The PDK used here is ASAP7 with modified .lib files: the timing, capacitance and power values were changed, while the .lef, .gds and wire RC files are unchanged. All results below are for the modified .lib, and differ from what the original PDK gives.

## src/rtl/maf_pkg.sv

```systemverilog
// Shared mode encodings and default geometry for the multiply-add fused
// absolute-value stage.
package maf_pkg;

  localparam logic [2:0] CONT_FULL  = 3'd0;
  localparam logic [2:0] CONT_SPLIT = 3'd1;
  localparam logic [2:0] CONT_TRUNC = 3'd2;

  localparam int MAF_W         = 75;
  localparam int MAF_HALF_W    = 36;
  localparam int MAF_TRUNC_LSB = 26;

endpackage

```

## src/rtl/maf_abs_lane.sv

```systemverilog
// One lane of conditional two's-complement negation, split across the two
// pipeline stages: invert is registered here, the +1 is applied downstream.
module maf_abs_lane #(
  parameter int N = 36
) (
  input  logic         clk,
  input  logic         load,
  input  logic [N-1:0] field,
  input  logic         neg,
  output logic [N-1:0] mag
);

  logic [N-1:0] inv_q;
  logic         inc_q;

  always_ff @(posedge clk) begin
    if (load) begin
      inv_q <= field ^ {N{neg}};
      inc_q <= neg;
    end
  end

  assign mag = inv_q + {{(N-1){1'b0}}, inc_q};

endmodule

```

## src/rtl/maf_abs_pipe.sv

```systemverilog
// Two-stage sign resolution / absolute value after the fused adder.
// Optional MAF_ABS_ZERO_FLAG_EN adds a registered mag_zero[1:0] output.
module maf_abs_pipe
  import maf_pkg::*;
#(
  parameter int W         = MAF_W,
  parameter int HALF_W    = MAF_HALF_W,
  parameter int TRUNC_LSB = MAF_TRUNC_LSB
) (
  input  logic         clk,
  input  logic         rst,
  input  logic         in_valid,
  output logic         in_ready,
  input  logic [2:0]   cont,
  input  logic [W-1:0] p_reg_temp,
  input  logic         S_A,
  input  logic         S_B,
  input  logic         S_A_H,
  input  logic         S_B_H,
  output logic         out_valid,
  input  logic         out_ready,
  output logic [W-2:0] p_reg,
  output logic         s2,
  output logic         s2_h,
  output logic         mode_err
`ifdef MAF_ABS_ZERO_FLAG_EN
  ,
  output logic [1:0]   mag_zero
`endif
);

  logic s1_valid, ld1, ld2, accept;

  assign ld2      = ~out_valid | out_ready;
  assign ld1      = ~s1_valid | ld2;
  assign in_ready = ld1;
  assign accept   = in_valid & in_ready;

  // The low-lane instance runs at full width; split and truncated fields are
  // zero-padded so the same negation yields the right low/high bits.
  logic [W-1:0] lo_field;
  logic         s_a_d, s_a_h_d;

  always_comb begin
    lo_field = '0;
    s_a_d    = 1'b0;
    case (cont)
      CONT_FULL: begin
        lo_field = p_reg_temp;
        s_a_d    = p_reg_temp[W-1];
      end
      CONT_SPLIT: begin
        lo_field[HALF_W-1:0] = p_reg_temp[HALF_W-1:0];
        s_a_d                = p_reg_temp[HALF_W-1];
      end
      CONT_TRUNC: begin
        lo_field[W-1:TRUNC_LSB] = p_reg_temp[W-1:TRUNC_LSB];
        s_a_d                   = p_reg_temp[W-1];
      end
      default: ;
    endcase
  end

  assign s_a_h_d = (cont == CONT_SPLIT) & p_reg_temp[2*HALF_W];

  logic [2:0] cont_q;
  logic       s_a_q, s_a_h_q, sx_q, sx_h_q;

  always_ff @(posedge clk) begin
    if (rst)      s1_valid <= 1'b0;
    else if (ld1) s1_valid <= in_valid;
  end

  always_ff @(posedge clk) begin
    if (accept) begin
      cont_q  <= cont;
      s_a_q   <= s_a_d;
      s_a_h_q <= s_a_h_d;
      sx_q    <= S_A ^ S_B;
      sx_h_q  <= S_A_H ^ S_B_H;
    end
  end

  logic [W-1:0]      lo_mag;
  logic [HALF_W-1:0] hi_mag;

  maf_abs_lane #(.N(W)) u_lo (
    .clk   (clk),
    .load  (accept),
    .field (lo_field),
    .neg   (s_a_d),
    .mag   (lo_mag)
  );

  maf_abs_lane #(.N(HALF_W)) u_hi (
    .clk   (clk),
    .load  (accept),
    .field (p_reg_temp[2*HALF_W:HALF_W+1]),
    .neg   (s_a_h_d),
    .mag   (hi_mag)
  );

  logic [W-2:0] p_next;
  logic         s2_next, s2_h_next, err_next;

  always_comb begin
    p_next    = '0;
    s2_next   = 1'b0;
    s2_h_next = 1'b0;
    err_next  = 1'b0;
    case (cont_q)
      CONT_FULL, CONT_TRUNC: begin
        p_next  = lo_mag[W-2:0];
        s2_next = s_a_q ^ sx_q;
      end
      CONT_SPLIT: begin
        p_next    = {{(W-2*HALF_W){1'b0}}, hi_mag[HALF_W-2:0], 1'b0, lo_mag[HALF_W-2:0]};
        s2_next   = s_a_q ^ sx_q;
        s2_h_next = s_a_h_q ^ sx_h_q;
      end
      default: err_next = 1'b1;
    endcase
  end

  // Top bits of each lane never reach p_reg; kept out of lint reports.
  logic unused_mag_bits;
  assign unused_mag_bits = ^{lo_mag[W-1], hi_mag[HALF_W-1]};

`ifdef MAF_ABS_ZERO_FLAG_EN
  logic [1:0] zf_next;

  always_comb begin
    zf_next = 2'b00;
    case (cont_q)
      CONT_FULL, CONT_TRUNC: zf_next[0] = (p_next == '0);
      CONT_SPLIT: begin
        zf_next[0] = (lo_mag[HALF_W-1:0] == '0);
        zf_next[1] = (hi_mag == '0);
      end
      default: ;
    endcase
  end
`endif

  always_ff @(posedge clk) begin
    if (rst) begin
      out_valid <= 1'b0;
      p_reg     <= '0;
      s2        <= 1'b0;
      s2_h      <= 1'b0;
      mode_err  <= 1'b0;
`ifdef MAF_ABS_ZERO_FLAG_EN
      mag_zero  <= 2'b00;
`endif
    end else if (ld2) begin
      out_valid <= s1_valid;
      if (s1_valid) begin
        p_reg    <= p_next;
        s2       <= s2_next;
        s2_h     <= s2_h_next;
        mode_err <= err_next;
`ifdef MAF_ABS_ZERO_FLAG_EN
        mag_zero <= zf_next;
`endif
      end
    end
  end

endmodule

```

## config.mk

```make
export PLATFORM = asap7
export DESIGN_NAME = maf_abs_pipe
export DESIGN_NICKNAME = d
export VERILOG_FILES = /design/src/rtl/maf_pkg.sv /design/src/rtl/maf_abs_lane.sv /design/src/rtl/maf_abs_pipe.sv
export SDC_FILE = /design/constraint.sdc
export NUM_CORES = 1
export LEC_CHECK = 0
export BUFFER_PORTS_ARGS = -buffer_cell BUFx2_ASAP7_75t_R
export CAP_MARGIN = 30
export CORE_MARGIN = 1.2
export CORE_UTILIZATION = 28
export CORNER = TC
export CTS_BUF_LIST = BUFx16f_ASAP7_75t_R
export DETAILED_ROUTE_END_ITERATION = 7
export SLEW_MARGIN = 20
export SYNTH_ARGS = -nofsm -noshare
export SYNTH_HDL_FRONTEND = slang
export SYNTH_HIERARCHICAL = 1
export SYNTH_MINIMUM_KEEP_SIZE = 0
export SYNTH_SLANG_ARGS = --single-unit
export TC_NLDM_LIB_FILES = /design/modified/asap7sc7p5t_AO_RVT_TT_nldm_211120.lib /design/modified/asap7sc7p5t_INVBUF_RVT_TT_nldm_220122.lib /design/modified/asap7sc7p5t_OA_RVT_TT_nldm_211120.lib /design/modified/asap7sc7p5t_SIMPLE_RVT_TT_nldm_211120.lib /design/modified/asap7sc7p5t_SEQ_RVT_TT_nldm_220123.lib
export TNS_END_PERCENT = 1
```

## constraint.sdc

```tcl
# times in ps, capacitances in fF
create_clock -name clk -period 730 [get_ports clk]
set_input_delay 36.5 -clock clk [delete_from_list [all_inputs] [get_ports clk]]
set_output_delay 36.5 -clock clk [all_outputs]
set_load 3 [all_outputs]
```

## asap7_excerpts/config.mk

```make
# Excerpt of asap7/config.mk
# The design's config.mk overrides what is set with ?=.
export DONT_USE_CELLS          = *x1p*_ASAP7* *xp*_ASAP7*
export DONT_USE_CELLS          += SDF* ICG*
export IO_PLACER_H             ?= M4
export IO_PLACER_V             ?= M5
export PLACE_DENSITY ?= 0.60
export MIN_ROUTING_LAYER       ?= M2
export MIN_CLK_ROUTING_LAYER   ?= M4
export MAX_ROUTING_LAYER       ?= M7
```

## asap7_excerpts/tech.lef

```lef
# Excerpt of asap7/lef/asap7_tech_1x_201209.lef
LAYER M2
  TYPE ROUTING ;
  DIRECTION HORIZONTAL ;
  WIDTH 0.018 ;
  PITCH 0.045 0.036 ;
END M2
LAYER M3
  TYPE ROUTING ;
  DIRECTION VERTICAL ;
  PITCH 0.036 ;
  WIDTH 0.018 ;
END M3
LAYER M4
  TYPE ROUTING ;
  DIRECTION HORIZONTAL ;
  PITCH 0.048 ;
  WIDTH 0.024 ;
END M4
LAYER M5
  TYPE ROUTING ;
  DIRECTION VERTICAL ;
  PITCH 0.048 ;
  WIDTH 0.024 ;
END M5
LAYER M6
  TYPE ROUTING ;
  DIRECTION HORIZONTAL ;
  PITCH 0.064 ;
  WIDTH 0.032 ;
END M6
LAYER M7
  TYPE ROUTING ;
  DIRECTION VERTICAL ;
  PITCH 0.064 ;
  WIDTH 0.032 ;
  TYPE ROUTING ;
  DIRECTION VERTICAL ;
END M7
# Excerpt of asap7/lef/asap7sc7p5t_28_R_1x_220121a.lef
SITE asap7sc7p5t
  CLASS CORE ;
  SIZE 0.054 BY 0.270 ;
END asap7sc7p5t
```

## asap7_excerpts/setRC.tcl

```tcl
# Excerpt of asap7/setRC.tcl
# kohm/um and fF/um, for estimates until the routed wires are extracted.
set_layer_rc -layer M2 -resistance 4.62311E-02 -capacitance 1.84542E-01
set_layer_rc -layer M3 -resistance 3.63251E-02 -capacitance 1.53955E-01
set_layer_rc -layer M4 -resistance 2.03083E-02 -capacitance 1.89434E-01
set_layer_rc -layer M5 -resistance 1.93005E-02 -capacitance 1.71593E-01
set_layer_rc -layer M6 -resistance 1.18619E-02 -capacitance 1.76146E-01
set_layer_rc -layer M7 -resistance 1.25311E-02 -capacitance 1.47030E-01
set_wire_rc -signal -resistance 3.23151E-02 -capacitance 1.73323E-01
set_wire_rc -clock -resistance 5.13971E-02 -capacitance 1.44549E-01
```

## asap7_excerpts/modified/cells.lib

```liberty
/* Modified .lib (not the original ASAP7 values) */
/* An excerpt, not the whole library; the values are the modified ones that the flow read. It holds,
   for a selection of cell families, the type with the most total area after synthesis (run 1). It
   also covers part of the worst setup path after layout (run 1). Delay tables are given for some
   arcs of that path, cut to the rows and columns near its slews and loads. Of an arc's conditions,
   only those that set its delay on the path are kept. Further tables are examples, with their first
   few index points only. All files have the units and conditions of the first. Everything else is
   left out. */
/* /design/modified/asap7sc7p5t_AO_RVT_TT_nldm_211120.lib (modified) */
library (asap7sc7p5t_AO_RVT_TT_nldm_211120) {
  delay_model : table_lookup;
  capacitive_load_unit (1,ff);
  leakage_power_unit : "1pW";
  time_unit : "1ps";
  voltage_unit : "1V";
  input_threshold_pct_fall : 50;
  input_threshold_pct_rise : 50;
  nom_voltage : 0.7;
  output_threshold_pct_fall : 50;
  output_threshold_pct_rise : 50;
  slew_lower_threshold_pct_fall : 10;
  slew_lower_threshold_pct_rise : 10;
  slew_upper_threshold_pct_fall : 90;
  slew_upper_threshold_pct_rise : 90;
  lu_table_template (delay_template_7x7_x1) {
    variable_1 : input_net_transition;
    variable_2 : total_output_net_capacitance;
  }
  cell (AO22x1_ASAP7_75t_R) {
    area : 0.13122;
    leakage_power () {
      value : 127.223;
    }
    pin (Y) {
      direction : output;
      function : "(A1 * A2) + (B1 * B2)";
      max_capacitance : 46.08;
      timing () {
        related_pin : "A1";
        timing_sense : positive_unate;
        timing_type : combinational;
        cell_rise (delay_template_7x7_x1) {
          index_1 ("5, 10");
          index_2 ("0.72, 1.44, 2.88");
          values ( \
            "34.0248, 39.8352, 49.9829", \
            "35.9416, 41.7477, 51.8954" \
          );
        }
      }
    }
    pin (A1) {
      direction : input;
      capacitance : 0.324759;
      rise_capacitance : 0.324759;
      fall_capacitance : 0.32428;
    }
    pin (A2) {
      direction : input;
      capacitance : 0.355461;
      rise_capacitance : 0.351705;
      fall_capacitance : 0.355461;
    }
    pin (B1) {
      direction : input;
      capacitance : 0.345331;
      rise_capacitance : 0.345331;
      fall_capacitance : 0.340682;
    }
    pin (B2) {
      direction : input;
      capacitance : 0.368395;
      rise_capacitance : 0.368395;
      fall_capacitance : 0.368218;
    }
  }
}
/* /design/modified/asap7sc7p5t_INVBUF_RVT_TT_nldm_220122.lib (modified) */
library (asap7sc7p5t_INVBUF_RVT_TT_nldm_211120) {
  lu_table_template (delay_template_7x7_x1) {
    variable_1 : input_net_transition;
    variable_2 : total_output_net_capacitance;
  }
  power_lut_template (power_template_7x7_x1) {
    variable_1 : input_transition_time;
    variable_2 : total_output_net_capacitance;
  }
  cell (BUFx2_ASAP7_75t_R) {
    area : 0.0729;
    leakage_power () {
      value : 214.189;
    }
    pin (Y) {
      direction : output;
      function : "A";
      max_capacitance : 92.16;
      timing () {
        related_pin : "A";
        timing_sense : positive_unate;
        timing_type : combinational;
        cell_rise (delay_template_7x7_x1) {
          index_1 ("5, 10");
          index_2 ("1.44, 2.88");
          values ( \
            "23.652, 28.2827", \
            "26.1347, 30.6682" \
          );
        }
      }
      internal_power () {
        related_pin : "A";
        rise_power (power_template_7x7_x1) {
          index_1 ("5, 10, 20");
          index_2 ("1.44, 2.88");
          values ( \
            "0.269379, 0.282261", \
            "0.263729, 0.275542", \
            "0.25197, 0.25951" \
          );
        }
      }
    }
    pin (A) {
      direction : input;
      capacitance : 0.443452;
      rise_capacitance : 0.443452;
      fall_capacitance : 0.443411;
    }
  }
  cell (INVx1_ASAP7_75t_R) {
    area : 0.04374;
    leakage_power () {
      value : 51.6704;
    }
    pin (Y) {
      direction : output;
      function : "!A";
      max_capacitance : 46.08;
      timing () {
        related_pin : "A";
        timing_sense : negative_unate;
        timing_type : combinational;
        cell_rise (delay_template_7x7_x1) {
          index_1 ("5, 10");
          index_2 ("0.72, 1.44");
          values ( \
            "10.7752, 15.3524", \
            "13.571, 18.1208" \
          );
        }
      }
    }
    pin (A) {
      direction : input;
      capacitance : 0.483544;
      rise_capacitance : 0.483544;
      fall_capacitance : 0.483325;
    }
  }
}
/* /design/modified/asap7sc7p5t_OA_RVT_TT_nldm_211120.lib (modified) */
library (asap7sc7p5t_OA_RVT_TT_nldm_211120) {
  lu_table_template (delay_template_7x7_x1) {
    variable_1 : input_net_transition;
    variable_2 : total_output_net_capacitance;
  }
  cell (OA21x2_ASAP7_75t_R) {
    area : 0.10206;
    leakage_power () {
      value : 232.947;
    }
    pin (Y) {
      direction : output;
      function : "(A1 * B) + (A2 * B)";
      max_capacitance : 92.16;
    }
    pin (A1) {
      direction : input;
      capacitance : 0.410466;
      rise_capacitance : 0.404887;
      fall_capacitance : 0.410466;
    }
    pin (A2) {
      direction : input;
      capacitance : 0.432819;
      rise_capacitance : 0.432104;
      fall_capacitance : 0.432819;
    }
    pin (B) {
      direction : input;
      capacitance : 0.423764;
      rise_capacitance : 0.423764;
      fall_capacitance : 0.418182;
    }
  }
  cell (OA31x2_ASAP7_75t_R) {
    area : 0.2187;
    pin (Y) {
      direction : output;
      function : "(A1 * B1) + (A2 * B1) + (A3 * B1)";
      max_capacitance : 92.16;
      timing () {
        related_pin : "A3";
        timing_sense : positive_unate;
        timing_type : combinational;
        cell_rise (delay_template_7x7_x1) {
          index_1 ("20, 40");
          index_2 ("1.44, 2.88");
          values ( \
            "38.5089, 43.5948", \
            "46.0639, 51.1977" \
          );
        }
      }
    }
    pin (A1) {
      direction : input;
      capacitance : 0.652499;
      rise_capacitance : 0.640517;
      fall_capacitance : 0.652499;
    }
    pin (A2) {
      direction : input;
      capacitance : 0.655875;
      rise_capacitance : 0.645092;
      fall_capacitance : 0.655875;
    }
    pin (A3) {
      direction : input;
      capacitance : 0.787094;
      rise_capacitance : 0.787094;
      fall_capacitance : 0.786006;
    }
    pin (B1) {
      direction : input;
      capacitance : 0.371332;
      rise_capacitance : 0.371332;
      fall_capacitance : 0.365596;
    }
  }
}
/* /design/modified/asap7sc7p5t_SIMPLE_RVT_TT_nldm_211120.lib (modified) */
library (asap7sc7p5t_SIMPLE_RVT_TT_nldm_211120) {
  lu_table_template (delay_template_7x7_x1) {
    variable_1 : input_net_transition;
    variable_2 : total_output_net_capacitance;
  }
  power_lut_template (power_template_7x7_x1) {
    variable_1 : input_transition_time;
    variable_2 : total_output_net_capacitance;
  }
  cell (AND2x2_ASAP7_75t_R) {
    area : 0.08748;
    leakage_power () {
      value : 197.718;
    }
    pin (Y) {
      direction : output;
      function : "(A * B)";
      max_capacitance : 92.16;
    }
    pin (A) {
      direction : input;
      capacitance : 0.405994;
      rise_capacitance : 0.405994;
      fall_capacitance : 0.394887;
    }
    pin (B) {
      direction : input;
      capacitance : 0.44211;
      rise_capacitance : 0.441861;
      fall_capacitance : 0.44211;
    }
  }
  cell (AND3x1_ASAP7_75t_R) {
    area : 0.08748;
    pin (Y) {
      direction : output;
      function : "(A * B * C)";
      max_capacitance : 46.08;
      timing () {
        related_pin : "A";
        timing_sense : positive_unate;
        timing_type : combinational;
        cell_rise (delay_template_7x7_x1) {
          index_1 ("5, 10");
          index_2 ("0.72, 1.44");
          values ( \
            "24.9696, 29.2816", \
            "26.4469, 30.8127" \
          );
        }
      }
    }
    pin (A) {
      direction : input;
      capacitance : 0.495394;
      rise_capacitance : 0.494846;
      fall_capacitance : 0.495394;
    }
    pin (B) {
      direction : input;
      capacitance : 0.464533;
      rise_capacitance : 0.464533;
      fall_capacitance : 0.454525;
    }
    pin (C) {
      direction : input;
      capacitance : 0.463924;
      rise_capacitance : 0.463924;
      fall_capacitance : 0.452993;
    }
  }
  cell (NAND2x1_ASAP7_75t_R) {
    area : 0.08748;
    leakage_power () {
      value : 96.7096;
    }
    pin (Y) {
      direction : output;
      function : "(!A) + (!B)";
      max_capacitance : 46.08;
      timing () {
        related_pin : "A";
        timing_sense : negative_unate;
        timing_type : combinational;
        cell_rise (delay_template_7x7_x1) {
          index_1 ("5, 10");
          index_2 ("0.72, 1.44");
          values ( \
            "14.2166, 18.2776", \
            "16.5667, 20.761" \
          );
        }
      }
    }
    pin (A) {
      direction : input;
      capacitance : 0.792146;
      rise_capacitance : 0.792146;
      fall_capacitance : 0.763177;
    }
    pin (B) {
      direction : input;
      capacitance : 0.792265;
      rise_capacitance : 0.791074;
      fall_capacitance : 0.792265;
    }
  }
  cell (NOR2x1_ASAP7_75t_R) {
    area : 0.08748;
    leakage_power () {
      value : 73.0359;
    }
    pin (Y) {
      direction : output;
      function : "(!A * !B)";
      max_capacitance : 46.08;
      timing () {
        related_pin : "A";
        timing_sense : negative_unate;
        timing_type : combinational;
        cell_rise (delay_template_7x7_x1) {
          index_1 ("5, 10, 20");
          index_2 ("0.72, 1.44");
          values ( \
            "12.3449, 16.0767", \
            "14.3448, 18.1061", \
            "17.5202, 21.7056" \
          );
        }
      }
    }
    pin (A) {
      direction : input;
      capacitance : 1.11151;
      rise_capacitance : 1.06975;
      fall_capacitance : 1.11151;
    }
    pin (B) {
      direction : input;
      capacitance : 1.12907;
      rise_capacitance : 1.12907;
      fall_capacitance : 1.12633;
    }
  }
  cell (OR4x1_ASAP7_75t_R) {
    area : 0.10206;
    leakage_power () {
      value : 148.341;
    }
    pin (Y) {
      direction : output;
      function : "(A) + (B) + (C) + (D)";
      max_capacitance : 46.08;
    }
    pin (A) {
      direction : input;
      capacitance : 0.494825;
      rise_capacitance : 0.494825;
      fall_capacitance : 0.491773;
    }
    pin (B) {
      direction : input;
      capacitance : 0.45804;
      rise_capacitance : 0.449091;
      fall_capacitance : 0.45804;
    }
    pin (C) {
      direction : input;
      capacitance : 0.454655;
      rise_capacitance : 0.445734;
      fall_capacitance : 0.454655;
    }
    pin (D) {
      direction : input;
      capacitance : 0.470803;
      rise_capacitance : 0.460477;
      fall_capacitance : 0.470803;
    }
  }
  cell (OR5x1_ASAP7_75t_R) {
    area : 0.11664;
    pin (Y) {
      direction : output;
      function : "(A) + (B) + (C) + (D) + (E)";
      max_capacitance : 46.08;
      timing () {
        related_pin : "C";
        timing_sense : positive_unate;
        timing_type : combinational;
        cell_fall (delay_template_7x7_x1) {
          index_1 ("80, 160");
          index_2 ("0.72, 1.44, 2.88");
          values ( \
            "55.2731, 59.8813, 67.2061", \
            "64.5479, 69.3605, 76.8846" \
          );
        }
      }
    }
    pin (A) {
      direction : input;
      capacitance : 0.428829;
      rise_capacitance : 0.428829;
      fall_capacitance : 0.427697;
    }
    pin (B) {
      direction : input;
      capacitance : 0.389824;
      rise_capacitance : 0.380269;
      fall_capacitance : 0.389824;
    }
    pin (C) {
      direction : input;
      capacitance : 0.388445;
      rise_capacitance : 0.378617;
      fall_capacitance : 0.388445;
    }
    pin (D) {
      direction : input;
      capacitance : 0.388968;
      rise_capacitance : 0.379344;
      fall_capacitance : 0.388968;
    }
    pin (E) {
      direction : input;
      capacitance : 0.419934;
      rise_capacitance : 0.409612;
      fall_capacitance : 0.419934;
    }
  }
  cell (XNOR2x2_ASAP7_75t_R) {
    area : 0.16038;
    leakage_power () {
      value : 342.979;
    }
    pin (Y) {
      direction : output;
      function : "(A * B) + (!A * !B)";
      max_capacitance : 92.16;
      timing () {
        related_pin : "B";
        timing_sense : negative_unate;
        timing_type : combinational;
        when : "!A";
        cell_rise (delay_template_7x7_x1) {
          index_1 ("10, 20, 40");
          index_2 ("1.44, 2.88, 5.76");
          values ( \
            "28.8453, 32.0273, 37.8549", \
            "31.7405, 34.9466, 40.7756", \
            "36.5389, 39.7421, 45.5687" \
          );
        }
      }
      internal_power () {
        related_pin : "B";
        when : "!A";
        rise_power (power_template_7x7_x1) {
          index_1 ("5, 10, 20");
          index_2 ("1.44, 2.88, 5.76");
          values ( \
            "0.651289, 0.661714, 0.671957", \
            "0.646024, 0.656016, 0.665884", \
            "0.63827, 0.648262, 0.658692" \
          );
        }
      }
    }
    pin (A) {
      direction : input;
      capacitance : 1.07965;
      rise_capacitance : 1.07492;
      fall_capacitance : 1.07965;
    }
    pin (B) {
      direction : input;
      capacitance : 1.04379;
      rise_capacitance : 1.04379;
      fall_capacitance : 0.927705;
    }
  }
}
/* /design/modified/asap7sc7p5t_SEQ_RVT_TT_nldm_220123.lib (modified) */
library (asap7sc7p5t_SEQ_RVT_TT_nldm_220123) {
  lu_table_template (delay_template_7x7) {
    variable_1 : input_net_transition;
    variable_2 : total_output_net_capacitance;
  }
  power_lut_template (passive_power_template_7x1) {
    variable_1 : input_transition_time;
  }
  cell (DFFHQNx1_ASAP7_75t_R) {
    area : 0.2916;
    leakage_power () {
      value : 232.034;
    }
    pin (QN) {
      direction : output;
      function : "IQN";
      max_capacitance : 46.08;
      timing () {
        related_pin : "CLK";
        timing_sense : non_unate;
        timing_type : rising_edge;
        cell_fall (delay_template_7x7) {
          index_1 ("20, 40, 80");
          index_2 ("2.88, 5.76, 11.52");
          values ( \
            "114.478, 136.728, 173.662", \
            "124.552, 146.805, 183.767", \
            "138.409, 160.675, 197.621" \
          );
        }
      }
    }
    pin (CLK) {
      direction : input;
      capacitance : 0.417768;
      rise_capacitance : 0.417531;
      fall_capacitance : 0.417768;
      internal_power () {
        when : "(!D * !QN)";
        fall_power (passive_power_template_7x1) {
          index_1 ("5, 10");
          values ( \
            "0.923878, 0.918352" \
          );
        }
      }
    }
    pin (D) {
      direction : input;
      capacitance : 0.491763;
      rise_capacitance : 0.491763;
      fall_capacitance : 0.489021;
    }
    ff (IQN,IQNN) {
      clocked_on : "CLK";
      next_state : "!D";
    }
  }
}
```

The following results are with the modified .lib, not the original.
; Yosys cells after proc, flatten, opt, wreduce, memory -nomap -nowiden
; Cells that the tools add are included.
; Widths: inputs -> output; s select.
[classes]
n_addsub = 2
eq_ne = 4
mux = 8
bitwise = 12
reduce_logical = 8
[ops]
columns = operator, n
row1 = $pmux 74 s2, 1
row2 = $add 74x1->74, 1
row3 = $xor 74x74->74, 1
row4 = $mux 38, 1
row5 = $add 35x1->35, 1
row6 = $xor 35x35->35, 1
row7 = $mux 26, 1
row8 = $mux 10, 1
row9 = $eq 3x1->1 const B, 2
row10 = $eq 3x2->1 const B, 2
row11 = $logic_not 3->1, 2
row12 = $reduce_or 2->1, 3
row13 = $reduce_or 3->1, 2
row14 = $xor 1x1->1, 4
row15 = $mux 1, 3
row16 = $and 1x1->1, 2
row17 = $not 1->1, 2
row18 = $or 1x1->1, 2
row19 = $pmux 1 s2, 1
row20 = $reduce_and 2->1, 1
[word_totals]
reg_bits = 195
inputBits = 86
output_inout_bits = 79
word_cells = 47

; Logic depth before layout (Yosys ltp)
; Gate-level depths: netlist (run 1).
[depth]
word_depth = 4
depth_mapped = 12
ltp_nobuf = 9

; Modules after synthesis
; The synthesis (run 1) kept the hierarchy.
[modules_own_cells]
columns = mod, instances, cells_each, area_each_um2, seq_area_each_um2
row1 = maf_abs_lane at u_lo, 1, 717, 84.345, 22.162
row2 = maf_abs_pipe, 1, 613, 77.187, 25.078
row3 = maf_abs_lane at u_hi, 1, 335, 39.978, 10.789

; Least setup slack after synthesis (run 1)
; No wires, ideal clock.
[synth_path]
path_type = register to register
startpoint = register u_lo.inc_q
endpoint = register p_reg[33]
setup_ps = 32.3
arrival_time_ps = 492.3
required_ps = 697.7
path_slack_ps = 205.5
stages_incl_launch_ff = 12
path_buffers = 3
synth_period_minus_slack_ps = 524.5
path_cell_list = DFFHQNx1 -> OR4x1 -> OR4x1 -> OR3x1 -> BUFx3 -> OR4x1 -> INVx1 -> OA22x2 -> BUFx2 -> AND2x2 -> AO32x1 -> BUFx3
[synth_via]
elab_chain_cells = 2
[synth_lines]
columns = element, line_no
row1 = start: declaration, maf_abs_lane.sv:14  ; logic inc_q;
row2 = start signal: assignment, maf_abs_lane.sv:19  ; inc_q <= neg;
row3 = $add 74x1->74, maf_abs_lane.sv:23  ; assign mag = inv_q + {{(N-1){1'b0}}, inc_q};
row4 = named net lo_mag[33], maf_abs_pipe.sv:84  ; logic [W-1:0] lo_mag;
row5 = $pmux 74 s2, maf_abs_pipe.sv:111  ; case (cont_q)
row6 = end signal: assignment, maf_abs_pipe.sv:158  ; p_reg <= p_next;
row7 = end: declaration, maf_abs_pipe.sv:22  ; output logic [W-2:0] p_reg,
; The timed path passes the listed nets, and every way through them passes these cells.
; A chain may end at the register's enable or synchronous reset.

; Worst setup path in the final report (run 1)
[layout_path]
startpoint = register u_lo.inc_q
endpoint = register p_reg[69]
; The elaborated chain is that of the path after synthesis.

; Cells and area after synthesis (run 1), for the excerpt's cell types
[synth_cells_by_type]
columns = cell, n, area_um2
row1 = DFFHQNx1, 199, 58.028
row2 = XNOR2x2, 162, 25.982
row3 = BUFx2, 237, 17.277
row4 = OA21x2, 136, 13.880
row5 = AND2x2, 131, 11.460
row6 = NAND2x1, 115, 10.060
row7 = INVx1, 204, 8.923
row8 = OA31x2, 36, 7.873
row9 = OR4x1, 62, 6.328
row10 = AO22x1, 35, 4.593
row11 = AND3x1, 37, 3.237
row12 = NOR2x1, 31, 2.712
row13 = OR5x1, 15, 1.750
row14 = other types (24), 265, 29.408
row15 = all cells, 1665, 201.510

; Cell delays on the worst setup path of the routed design (run 1)
; Loads are pin plus wire capacitance. Wire resistance can move a delay away from a plain table lookup.
[layout_path_start]
path_type = register to register
launch_clock_arrival_ps = 84.3
[layout_arcs]
columns = cell, arc, edge_in_out, input_wire_delay_ps, input_slew_ps, fanout, load_fF, cell_delay_ps, t_out_ps
row1 = DFFHQNx1, CLK->QN, rise->fall, 0.0, 21.7, 5, 4.33, 126.4, 210.7
row2 = OR4x1, A->Y, fall->fall, 0.1, 82.4, 4, 3.01, 60.0, 270.8
row3 = OR4x1, C->Y, fall->fall, 0.3, 31.2, 8, 5.58, 60.2, 331.4
row4 = OR3x1, C->Y, fall->fall, 1.5, 48.7, 12, 11.61, 71.8, 404.8
row5 = OR5x1, C->Y, fall->fall, 3.2, 88.9, 3, 2.72, 67.3, 475.3
row6 = OR4x1, C->Y, fall->fall, 0.4, 31.6, 2, 1.59, 45.0, 520.7
row7 = XNOR2x2, B->Y, fall->rise, 0.2, 20.2, 1, 0.61, 29.9, 550.9
row8 = AND3x1, A->Y, rise->rise, 0.0, 9.3, 1, 0.90, 27.3, 578.3
row9 = OA31x2, A3->Y, rise->rise, 0.1, 20.8, 1, 0.54, 35.6, 614.0
[layout_path_end]
arrival_time_ps = 614.0
required_ps = 787.7
path_slack_ps = 173.7

The following results are with the modified .lib, not the original.
==> results of run 1 <==
==> timing repair <==
action,4_1_cts,5_1_grt
endpoints found under the hold margin,46,0
hold buffers,45,0
setup endpoints to repair,0,0
==> power by group through the flow <==
| stage | combinational [mW] | clock, mW | sequential, mW |
|---|---|---|---|
| floorplan | 0.279 | 0 | 0.624 |
| global placement | 0.266 | 0 | 0.632 |
| detailed placement | 0.266 | 0 | 0.633 |
| CTS | 0.273 | 0.450 | 0.615 |
| global route | 0.285 | 0.460 | 0.617 |
| finish | 0.272 | 0.446 | 0.615 |
==> through the flow <==
step | instances | util | hold slack [ps]
finish | 1867 | 0.299 | 13.9
global route | 1867 | 0.299 | 10.8
CTS | 1867 | 0.299 | 9.48
detailed placement | 1790 | 0.280 | 76.5
global placement | 1790 | 0.280 | 75.7
floorplan | 1649 | - | 44.2
==> final cells by class <==
| class | count | share of cell area |
|---|---|---|
| well taps | 246 | 0.0341 |
| repair buffers | 223 | 0.0790 |
| multi-input cells | 965 | 0.524 |
| flip-flops and latches | 197 | 0.273 |
| clock inverters | 12 | 0.0164 |
| clock buffers | 20 | 0.0305 |
| inverters | 204 | 0.0431 |
==> worst paths after layout <==
check | endpoint | slack [ps] | cells past startpoint
max reg2reg | p_reg[69] | 174 | 8
min reg2reg | mode_err | 109 | 1
max | p_reg[69] | 174 | 8
min | u_lo/inv_q[5] | 14 | 5
==> worst reg2reg max path, stage by stage (launching register included) <==
cell and delay [ps]:
DFFHQNx1 126, OR4x1 60, OR4x1 61, OR3x1 73, OR5x1 71, OR4x1 45
XNOR2x2 30, AND3x1 27, OA31x2 36
==> metal layers <==
metal,vias to the layer above,part of all wire,routed length (um),GRT usage
M7,-,0.0053,23,0.00281
M6,4,0,0,0
M5,4,0.052,225,0.0238
M4,196,0.061,266,0.0161
M3,632,0.47,2020,0.117
M2,6867,0.42,1800,0.136
M1,5211,-,-,-
==> out/qor.csv, run 1 <==
stage;metric;value;unit
layout;layout-drive-gt1-share;0.461;
setup_path;critPathLaunchType;flip-flop;
timing;setup_slack;174;ps
drt;drt-pass1-iter-count;4;
run;drv_cap;0;
floorplan;ios;165;
layout;fillers;3198;
pwr;ir_drop;0.00281;V
layout;ff_latch_area;57.5;sq um
timing;setup_tns;0;ps
global_route;first_global_vias;12022;
pwr;pwr-share-comb;0.204;
floorplan;coreArea;704;sq um
timing;period_share;0.762;
setup_path;crit_fanout;12;
floorplan;num_rows;98;
pwr;power.leakage;218;nW
pwr;pwr-share-clk;0.335;
floorplan;initial_core_util;0.283;
outcome;outcome;finished, final reports clean;
layout;antenna_cells;0;
timing;finalSetupViolations;0;
pwr;seq_power_share;0.461;
global_route;grt_usage;0.0602;
clocking;cts_sinks;197;
pwr;power.total;1.33;mW
drt;wl_per_cell;2.32;um
drt;drt_iter0_drc;290;
yosys;syn_avg_cell_area;0.121;sq um
setup_path;crit_slowest_cell;DFFHQNx1;
setup_path;crit_path_frequent_cell;OR4x1;
layout;multi_input_area;110;sq um
yosys;yosys_warnings;34;
place;port_buffers;164;
layout;final_common_cell;BUFx2;
clocking;root_buffer;BUFx16f;
layout;area_delta_synth_final;5.55;%
place;dpl_worst_slack;184;ps
timing;hold_viol;0;
timing;fin_skew;9.49;ps
timing;slew_headroom;0.210;
pwr;switching_share;0.194;
clocking;post_cts_resized;0;
timing;fmax;1.80;GHz
min_path;worstHoldStart;p_reg_temp[5];
drt;drc;0;
pwr;p_int;1.07;mW
place;gp_congestion;0.665;
clocking;clkTransAtPathRegs;22;ps
clocking;htreeDepth;4;
setup_path;cp-end-kind;flip-flop;
yosys;synthesis.area;199;sq um
layout;final_cell_area;211;sq um
setup_path;critPathRequiredTime;788;ps
timing;worstMarginPinSlew;253;ps
setup_path;critPathBufInv;0;
setup_path;critPathArrivalTime;614;ps
pwr;cellPowerDensity;6340;mW/mm^2
layout;nNetsFinal;1694;
global_route;grt_max_degree;148;
clocking;clockBufferDepth;2;
clocking;cts_setup_buffers;0;
timing;finalMaxSlewViolations;0;
layout;mostFrequentLayoutCells;BUFx2, INVx1, DFFHQNx1;
drt;ant_nets;0;
setup_path;rr_startpoint;u_lo/inc_q;
yosys;synthesis.nets;1735;
place;hpwl;3360;um
clocking;cts_inserted_buffers;17;
global_route;grt_pass1_wl;6540;um
setup_path;critical-path-top-delay-family;simple AND/OR/NAND/NOR gates;
place;postPlaceCellArea;197;sq um
setup_path;crit_path_max_incr_delay;126;ps
yosys;synthCells;1649;
setup_path;crit_start;u_lo/inc_q;
drt;wirelength;4330;um
floorplan;fp.dieW;29.1;um
pwr;p_switching;0.259;mW
drt;vias_per_cell;6.92;
timing;rsz0062_at_grt;no;
setup_path;crit_path_cell_trace;OR4x1 -> OR4x1 -> OR3x1 -> OR5x1 -> OR4x1 -> XNOR2x2 -> AND3x1 -> OA31x2;
floorplan;dieArea;846;sq um
clocking;cts_tree;built;
floorplan;die_height;29.1;um
global_route;overflow;0;
drt;vias;12914;
setup_path;critPathKind;reg -> reg;
timing;period_minus_slack;556;ps
min_path;hp-class;in -> reg;
clocking;insertion_delay;85;ps
Note: power is estimated with default switching activity, not from simulation.
==> run 2, diff against run 1 <==
==> constraint.sdc (replaced) <==
# times in ps, capacitances in fF
create_clock -name clk -period 445 [get_ports clk]
set_input_delay 22.25 -clock clk [delete_from_list [all_inputs] [get_ports clk]]
set_output_delay 22.25 -clock clk [all_outputs]
set_load 3 [all_outputs]
The following results are with the modified .lib, not the original.
==> run 2 against run 1 <==
The flow now finishes with violations (negative setup slack). Utilization increased by 2.1 points. Routed wire length increased by 5.6%. Global-route usage increased by 0.29 points. Combinational power increased by 99%. Power increased by 67%.
==> out/qor.csv, run 2 (synthesis results as in run 1) <==
stage;metric;value;unit;change
timing;hold_slack;5.15;ps;-8.72 ps
setup_path;reg2reg_setup_slack;-22;ps;-196 ps
drt;vias_per_cell;6.74;;-2.6%
drt;wl_per_cell;2.25;um;-3.1%
clocking;root_buffer;BUFx16f;;
timing;period_minus_slack;467;ps;-89.5 ps
floorplan;dieArea;846;sq um;unchanged
layout;final_cell_area;225;sq um;+7.0%
timing;rsz0062_at_grt;yes;;
setup_path;r2r-end;p_reg[73];;
timing;period_share;1.05;;+0.287
run;drv_cap;0;;unchanged
setup_path;crit_slowest_cell;DFFHQNx1;;
global_route;overflow;0;;unchanged
place;port_buffers;164;;unchanged
timing;fin_skew;7.09;ps;-2.40 ps
setup_path;cp-end-kind;flip-flop;;
layout;fillers;3224;;+0.81%
drt;m4WireLength;305;um;+15%
setup_path;r2r_cells;10;;+2
setup_path;rr_startpoint;u_lo/inv_q[26];;
place;hpwl;3570;um;+6.3%
timing;worstMarginPinSlew;147;ps;-106 ps
drt;route.m3.wl;2080;um;+2.9%
pwr;pwr-share-clk;0.314;;-0.021
drt;drt_iter0_drc;262;;-9.7%
pwr;p_switching;0.434;mW;+67%
pwr;cellPowerDensity;9890;mW/mm^2;+56%
global_route;grt_max_degree;68;;-54%
layout;ff_latch_area;57.5;sq um;about the same
clocking;cts_inserted_buffers;17;;unchanged
setup_path;crit_path_frequent_cell;OR4x1;;
setup_path;crit_fanout;8;;-4
setup_path;crit_path_cell_trace;BUFx3 -> OR4x1 -> OR5x1 -> OR4x1 -> OR2x6 -> OR3x1 -> XNOR2x2 -> INVx2 -> OR4x1 -> AOI21x1;;
timing;finalMaxSlewViolations;0;;unchanged
clocking;cts_sinks;197;;unchanged
timing;finalSetupViolations;22;;+22
setup_path;crit_path_max_incr_delay;95;ps;-32 ps
floorplan;num_rows;98;;unchanged
global_route;grt_usage;0.0631;;+0.00285
drt;drc;0;;unchanged
min_path;hp-class;in -> reg;;
pwr;ir_drop;0.00454;V;+61%
drt;drt-pass1-iter-count;7;;+3
place;postPlaceCellArea;209;sq um;+6.1%
floorplan;fp.dieW;29.1;um;unchanged
outcome;outcome;finished, violations left;;
clocking;clockBufferDepth;2;;unchanged
drt;wirelength;4570;um;+5.6%
layout;nNetsFinal;1862;;+9.9%
setup_path;critPathRequiredTime;499;ps;-289 ps
timing;hold_viol;0;;unchanged
global_route;first_global_vias;12528;;+4.2%
pwr;power.leakage;257;nW;+18%
drt;ant_nets;0;;unchanged
layout;mostFrequentLayoutCells;BUFx2, INVx1, DFFHQNx1;;
timing;setup_slack;-21.8;ps;-196 ps
place;dpl_worst_slack;-44.1;ps;-228 ps
global_route;grt_pass1_wl;6800;um;+4.0%
drt;vias;13711;;+6.2%
clocking;htreeDepth;4;;unchanged
timing;fmax;2.14;GHz;+19%
floorplan;ios;165;;unchanged
layout;area_delta_synth_final;12.9;%;
layout;layout-drive-gt1-share;0.520;;+0.0596
floorplan;initial_core_util;0.283;;unchanged
floorplan;coreArea;704;sq um;unchanged
setup_path;crit_start;u_lo/inv_q[26];;
setup_path;cp-endpoint;p_reg[73];;
clocking;insertion_delay;84;ps;about the same
floorplan;die_height;29.1;um;unchanged
clocking;cts_tree;built;;
timing;slew_headroom;0.542;;+0.332
layout;multi_input_area;111;sq um;+0.50%
outcome;failed_checks;negative setup slack;;
setup_path;critPathKind;reg -> reg;;
clocking;clkTransAtPathRegs;18;ps;-4 ps
pwr;p_int;1.79;mW;+67%
setup_path;critPathLaunchType;flip-flop;;
pwr;pwr-share-comb;0.243;;+0.039
pwr;switching_share;0.195;;+0.000453
layout;final_common_cell;BUFx2;;
pwr;seq_power_share;0.443;;-0.018
place;gp_congestion;0.659;;-0.93%
layout;antenna_cells;0;;unchanged
setup_path;critPathArrivalTime;520;ps;-94 ps
drt;m2_length;1940;um;+7.6%
[run 2: cell types whose count changed in the layout (fill, tap and decap cells not counted), sizes merged]
cell and change:
BUF +167, CKINVDC -4, INV +5
[run 2: final cells by class]
class                           instances  area share
Multi-Input combinational cell        965       0.492
Inverter                              204      0.0405
Clock inverter                         13      0.0116
Tap cell                              246      0.0318
Clock buffer                           19      0.0270
Sequential cell                       197       0.255
Timing Repair Buffer                  391       0.142
[run 2: timing repair]
action	CTS	global route
endpoints found under the setup margin	48	49
setup buffers	9	3
hold endpoints to repair	71	0
hold buffers	73	0
pin swaps	25	31
resized for setup	13	11
[run 2: per-layer routing]
layer | part of all wire | global-route usage
M2 | 0.42 | 0.147
M3 | 0.45 | 0.118
M4 | 0.067 | 0.0173
M5 | 0.051 | 0.0247
M6 | 0.00044 | 0.0000716
M7 | 0.0044 | 0.00229
[run 2: worst max-delay path, delay by kind of cell, from the launching register on]
family | cells | cell delay [ps]
AND/OR/NAND/NOR | 6 | 238
flip-flops | 1 | 95
buffers and inverters | 2 | 52
XOR/XNOR | 1 | 31
AO/OA/AOI/OAI | 1 | 20
[run 2: worst min path at each step]
stage | cells past startpoint | from | slack (ps) | endpoint
global route | 5 | p_reg_temp[48] | 2 | u_hi/inv_q[11]
global placement | 3 | in_valid | 64 | s1_valid
detailed placement | 3 | in_valid | 63 | s1_valid
floorplan | 2 | in_valid | 30 | s1_valid
CTS | 5 | p_reg_temp[11] | 0.2 | u_lo/inv_q[11]
finish | 5 | p_reg_temp[27] | 5 | u_lo/inv_q[27]
[run 2: power by group through the flow]
stage                     registers [mW]  logic [mW]  clock network (mW)
final                              0.987       0.540               0.700
after global routing               0.988       0.562               0.723
after CTS                          0.987       0.540               0.706
after detailed placement            1.02       0.519                   0
after global placement              1.02       0.518                   0
after floorplan                     1.02       0.457                   0
[run 2: through the flow]
| step | setup TNS [ps] | cells | total power [mW] | utilization |
|---|---|---|---|---|
| 2_1_floorplan | -3122 | 1649 | 1.48 | - |
| 3_3_place_gp | -1066 | 1918 | 1.53 | 0.297 |
| 3_5_place_dp | -1237 | 1918 | 1.54 | 0.297 |
| 4_1_cts | -181 | 2032 | 2.23 | 0.319 |
| 5_1_grt | -510 | 2035 | 2.27 | 0.320 |
| 6_report | -206 | 2035 | 2.23 | 0.320 |
==> run 3, diff against run 2 <==
--- a/config.mk
+++ b/config.mk
@@ -5,6 +5,7 @@
 export SDC_FILE = /design/constraint.sdc
 export NUM_CORES = 1
 export LEC_CHECK = 0
+export ABC_AREA = 1
 export BUFFER_PORTS_ARGS = -buffer_cell BUFx2_ASAP7_75t_R
 export CAP_MARGIN = 30
 export CORE_MARGIN = 1.2
@@ -12,6 +13,8 @@
 export CORNER = TC
 export CTS_BUF_LIST = BUFx16f_ASAP7_75t_R
 export DETAILED_ROUTE_END_ITERATION = 7
+export HOLD_SLACK_MARGIN = 15.0
+export PLACE_DENSITY_LB_ADDON = 0.05
 export SLEW_MARGIN = 20
 export SYNTH_ARGS = -nofsm -noshare
 export SYNTH_HDL_FRONTEND = slang
The following results are with the modified .lib, not the original.
==> run 3 against run 2 <==
The flow still finishes with violations (negative setup slack). Global-route usage grew 2.2 points. Sequential cell count did not move. Register-to-register slack worse by 13 ps. Clock power increased by 3.7%. Via count increased by 16%. Sequential share of layout area decreased by 4.0 points. Clock skew increased by 9.2 ps. Critical path depth is the same. Synthesized area is 11% higher. Synthesized cell count grew 13%. First-iteration DRC count grew 23%. Critical endpoint is now p_reg[69]. Largest cell class unchanged. Largest power group unchanged. Highest routed layer is now M5.
==> out/qor.csv, run 3 <==
stage;metric;value;unit;change
timing;slew_headroom;0.295;;-0.247
yosys;synthesis.nets;1943;;+12%
layout;fin_cells;2510;;+23%
setup_path;cp-end-kind;flip-flop;;
clocking;htreeDepth;4;;unchanged
setup_path;critPathArrivalTime;534;ps;+14 ps
floorplan;initial_core_util;0.284;;+0.000758
layout;antenna_cells;0;;unchanged
layout;layout-drive-gt1-share;0.426;;-0.0946
place;place_inst;2318;;+21%
pwr;cellPowerDensity;8850;mW/mm^2;-11%
timing;period_share;1.08;;+0.0281
clocking;cts_inserted_buffers;17;;unchanged
clocking;cts_sinks;197;;unchanged
timing;worstMarginPinSlew;226;ps;+79.1 ps
timing;setup_tns;-737;ps;-531 ps
clocking;cts_tree;built;;
setup_path;critPathRequiredTime;500;ps;about the same
yosys;yosys_warnings;34;;unchanged
timing;setup_slack;-34.4;ps;-12.5 ps
setup_path;critPathLaunchType;flip-flop;;
drt;ant_nets;0;;unchanged
layout;mostFrequentLayoutCells;BUFx2, NOR2x1, BUFx3;;
place;port_buffers;164;;unchanged
drt;m4WireLength;291;um;-4.6%
setup_path;critPathKind;reg -> reg;;
run;drv_cap;0;;unchanged
timing;period_minus_slack;479;ps;+12.5 ps
clocking;clkTransAtPathRegs;20;ps;+2 ps
global_route;first_global_vias;14700;;+17%
layout;area_delta_synth_final;21.0;%;
floorplan;fp.dieW;30.5;um;+4.9%
drt;drc;0;;unchanged
setup_path;crit_fanout;4;;-4
global_route;grt_max_degree;75;;+10%
place;hpwl;5190;um;+45%
timing;rsz0062_at_grt;yes;;
outcome;outcome;finished, violations left;;
yosys;synthesis.area;221;sq um;+11%
drt;wirelength;6540;um;+43%
drt;wl_per_cell;2.61;um;+16%
yosys;synthCells;1857;;+13%
layout;multi_input_area;138;sq um;+24%
pwr;ir_drop;0.00407;V;-10%
global_route;grt_usage;0.0849;;+0.0218
clocking;insertion_delay;97;ps;+13 ps
timing;finalMaxSlewViolations;0;;unchanged
layout;nNetsFinal;2325;;+25%
floorplan;ios;165;;unchanged
outcome;failed_checks;negative setup slack;;
drt;route.m3.wl;2660;um;+28%
layout;final_common_cell;BUFx2;;
drt;vias_per_cell;6.33;;-6.0%
floorplan;coreArea;779;sq um;+11%
min_path;hp-class;in -> reg;;
drt;drt_iter0_drc;323;;+23%
drt;vias;15894;;+16%
timing;finalSetupViolations;43;;+95%
pwr;power.leakage;317;nW;+23%
setup_path;reg2reg_setup_slack;-34;ps;-13 ps
timing;fmax;2.09;GHz;-2.6%
timing;hold_slack;21.0;ps;+15.8 ps
timing;fin_skew;16.3;ps;+9.20 ps
layout;ff_latch_area;57.6;sq um;+0.18%
drt;drt-pass1-iter-count;4;;-3
floorplan;die_height;30.5;um;+4.9%
place;gp_congestion;0.549;;-17%
global_route;overflow;0;;unchanged
clocking;root_buffer;BUFx16f;;
pwr;power.total;2.37;mW;+6.4%
drt;top_layer;M5;;
timing;hold_viol;0;;unchanged
drt;m2_length;3490;um;+80%
floorplan;num_rows;103;;+5.1%
floorplan;dieArea;931;sq um;+10%
yosys;syn_avg_cell_area;0.119;sq um;-1.5%
clocking;clockBufferDepth;2;;unchanged
layout;fillers;4035;;+25%
global_route;grt_pass1_wl;9430;um;+39%
-- run 3: metrics by stage --
stage	util	cell area (sq um)	setup WS, ps
2_1_floorplan	-	221	1.11
3_3_place_gp	0.316	246	-31.9
3_5_place_dp	0.316	246	-29.5
4_1_cts	0.341	266	-34.7
5_1_grt	0.344	268	-47.8
6_report	0.344	268	-34.4
-- run 3: area by class of cell --
type / instances / area share
multi-input cells: 1272 / 0.514
clock inverters: 12 / 0.00828
inverters: 182 / 0.0307
repair buffers: 569 / 0.180
flip-flops and latches: 197 / 0.215
clock buffers: 20 / 0.0240
well taps: 258 / 0.0281
-- run 3: layer usage --
metal / track usage / up-vias
M1: - / 6536
M2: 0.240 / 8787
M3: 0.141 / 478
M4: 0.0204 / 93
M5: 0.0150 / 0
M6: 0 / 0
M7: 0 / -
-- run 3: critical path, cell delays in order (launching register included) --
cell	delay (ps)
DFFHQNx1	139
NOR2x1	55
NAND2x1	48
NOR2x1	31
NAND2x1	31
NOR2x1	20
NAND3x1	28
XOR2x2	25
AND3x1	28
OAI21x1	15
AOI21x1	21
-- run 3: what timing repair did --
action	4_1_cts	5_1_grt
pin swaps	19	14
hold buffers	136	1
setup endpoints to repair	53	57
setup buffers	8	15
resized for setup	10	10
endpoints found under the hold margin	139	1
-- run 3: worst paths after layout --
check / depth (start not counted) / start / end
max: 10 / u_lo/inv_q[41] / p_reg[69]
min: 4 / p_reg_temp[34] / u_lo/inv_q[34]
max reg2reg: 10 / u_lo/inv_q[41] / p_reg[69]
min reg2reg: 1 / sx_h_q / sx_h_q
-- run 3: report_power, final --
group	switching, mW	internal (mW)	total, mW
logic	0.238	0.397	0.636
clock network	0.222	0.504	0.726
registers	0.0540	0.954	1.01
total	0.514	1.86	2.37
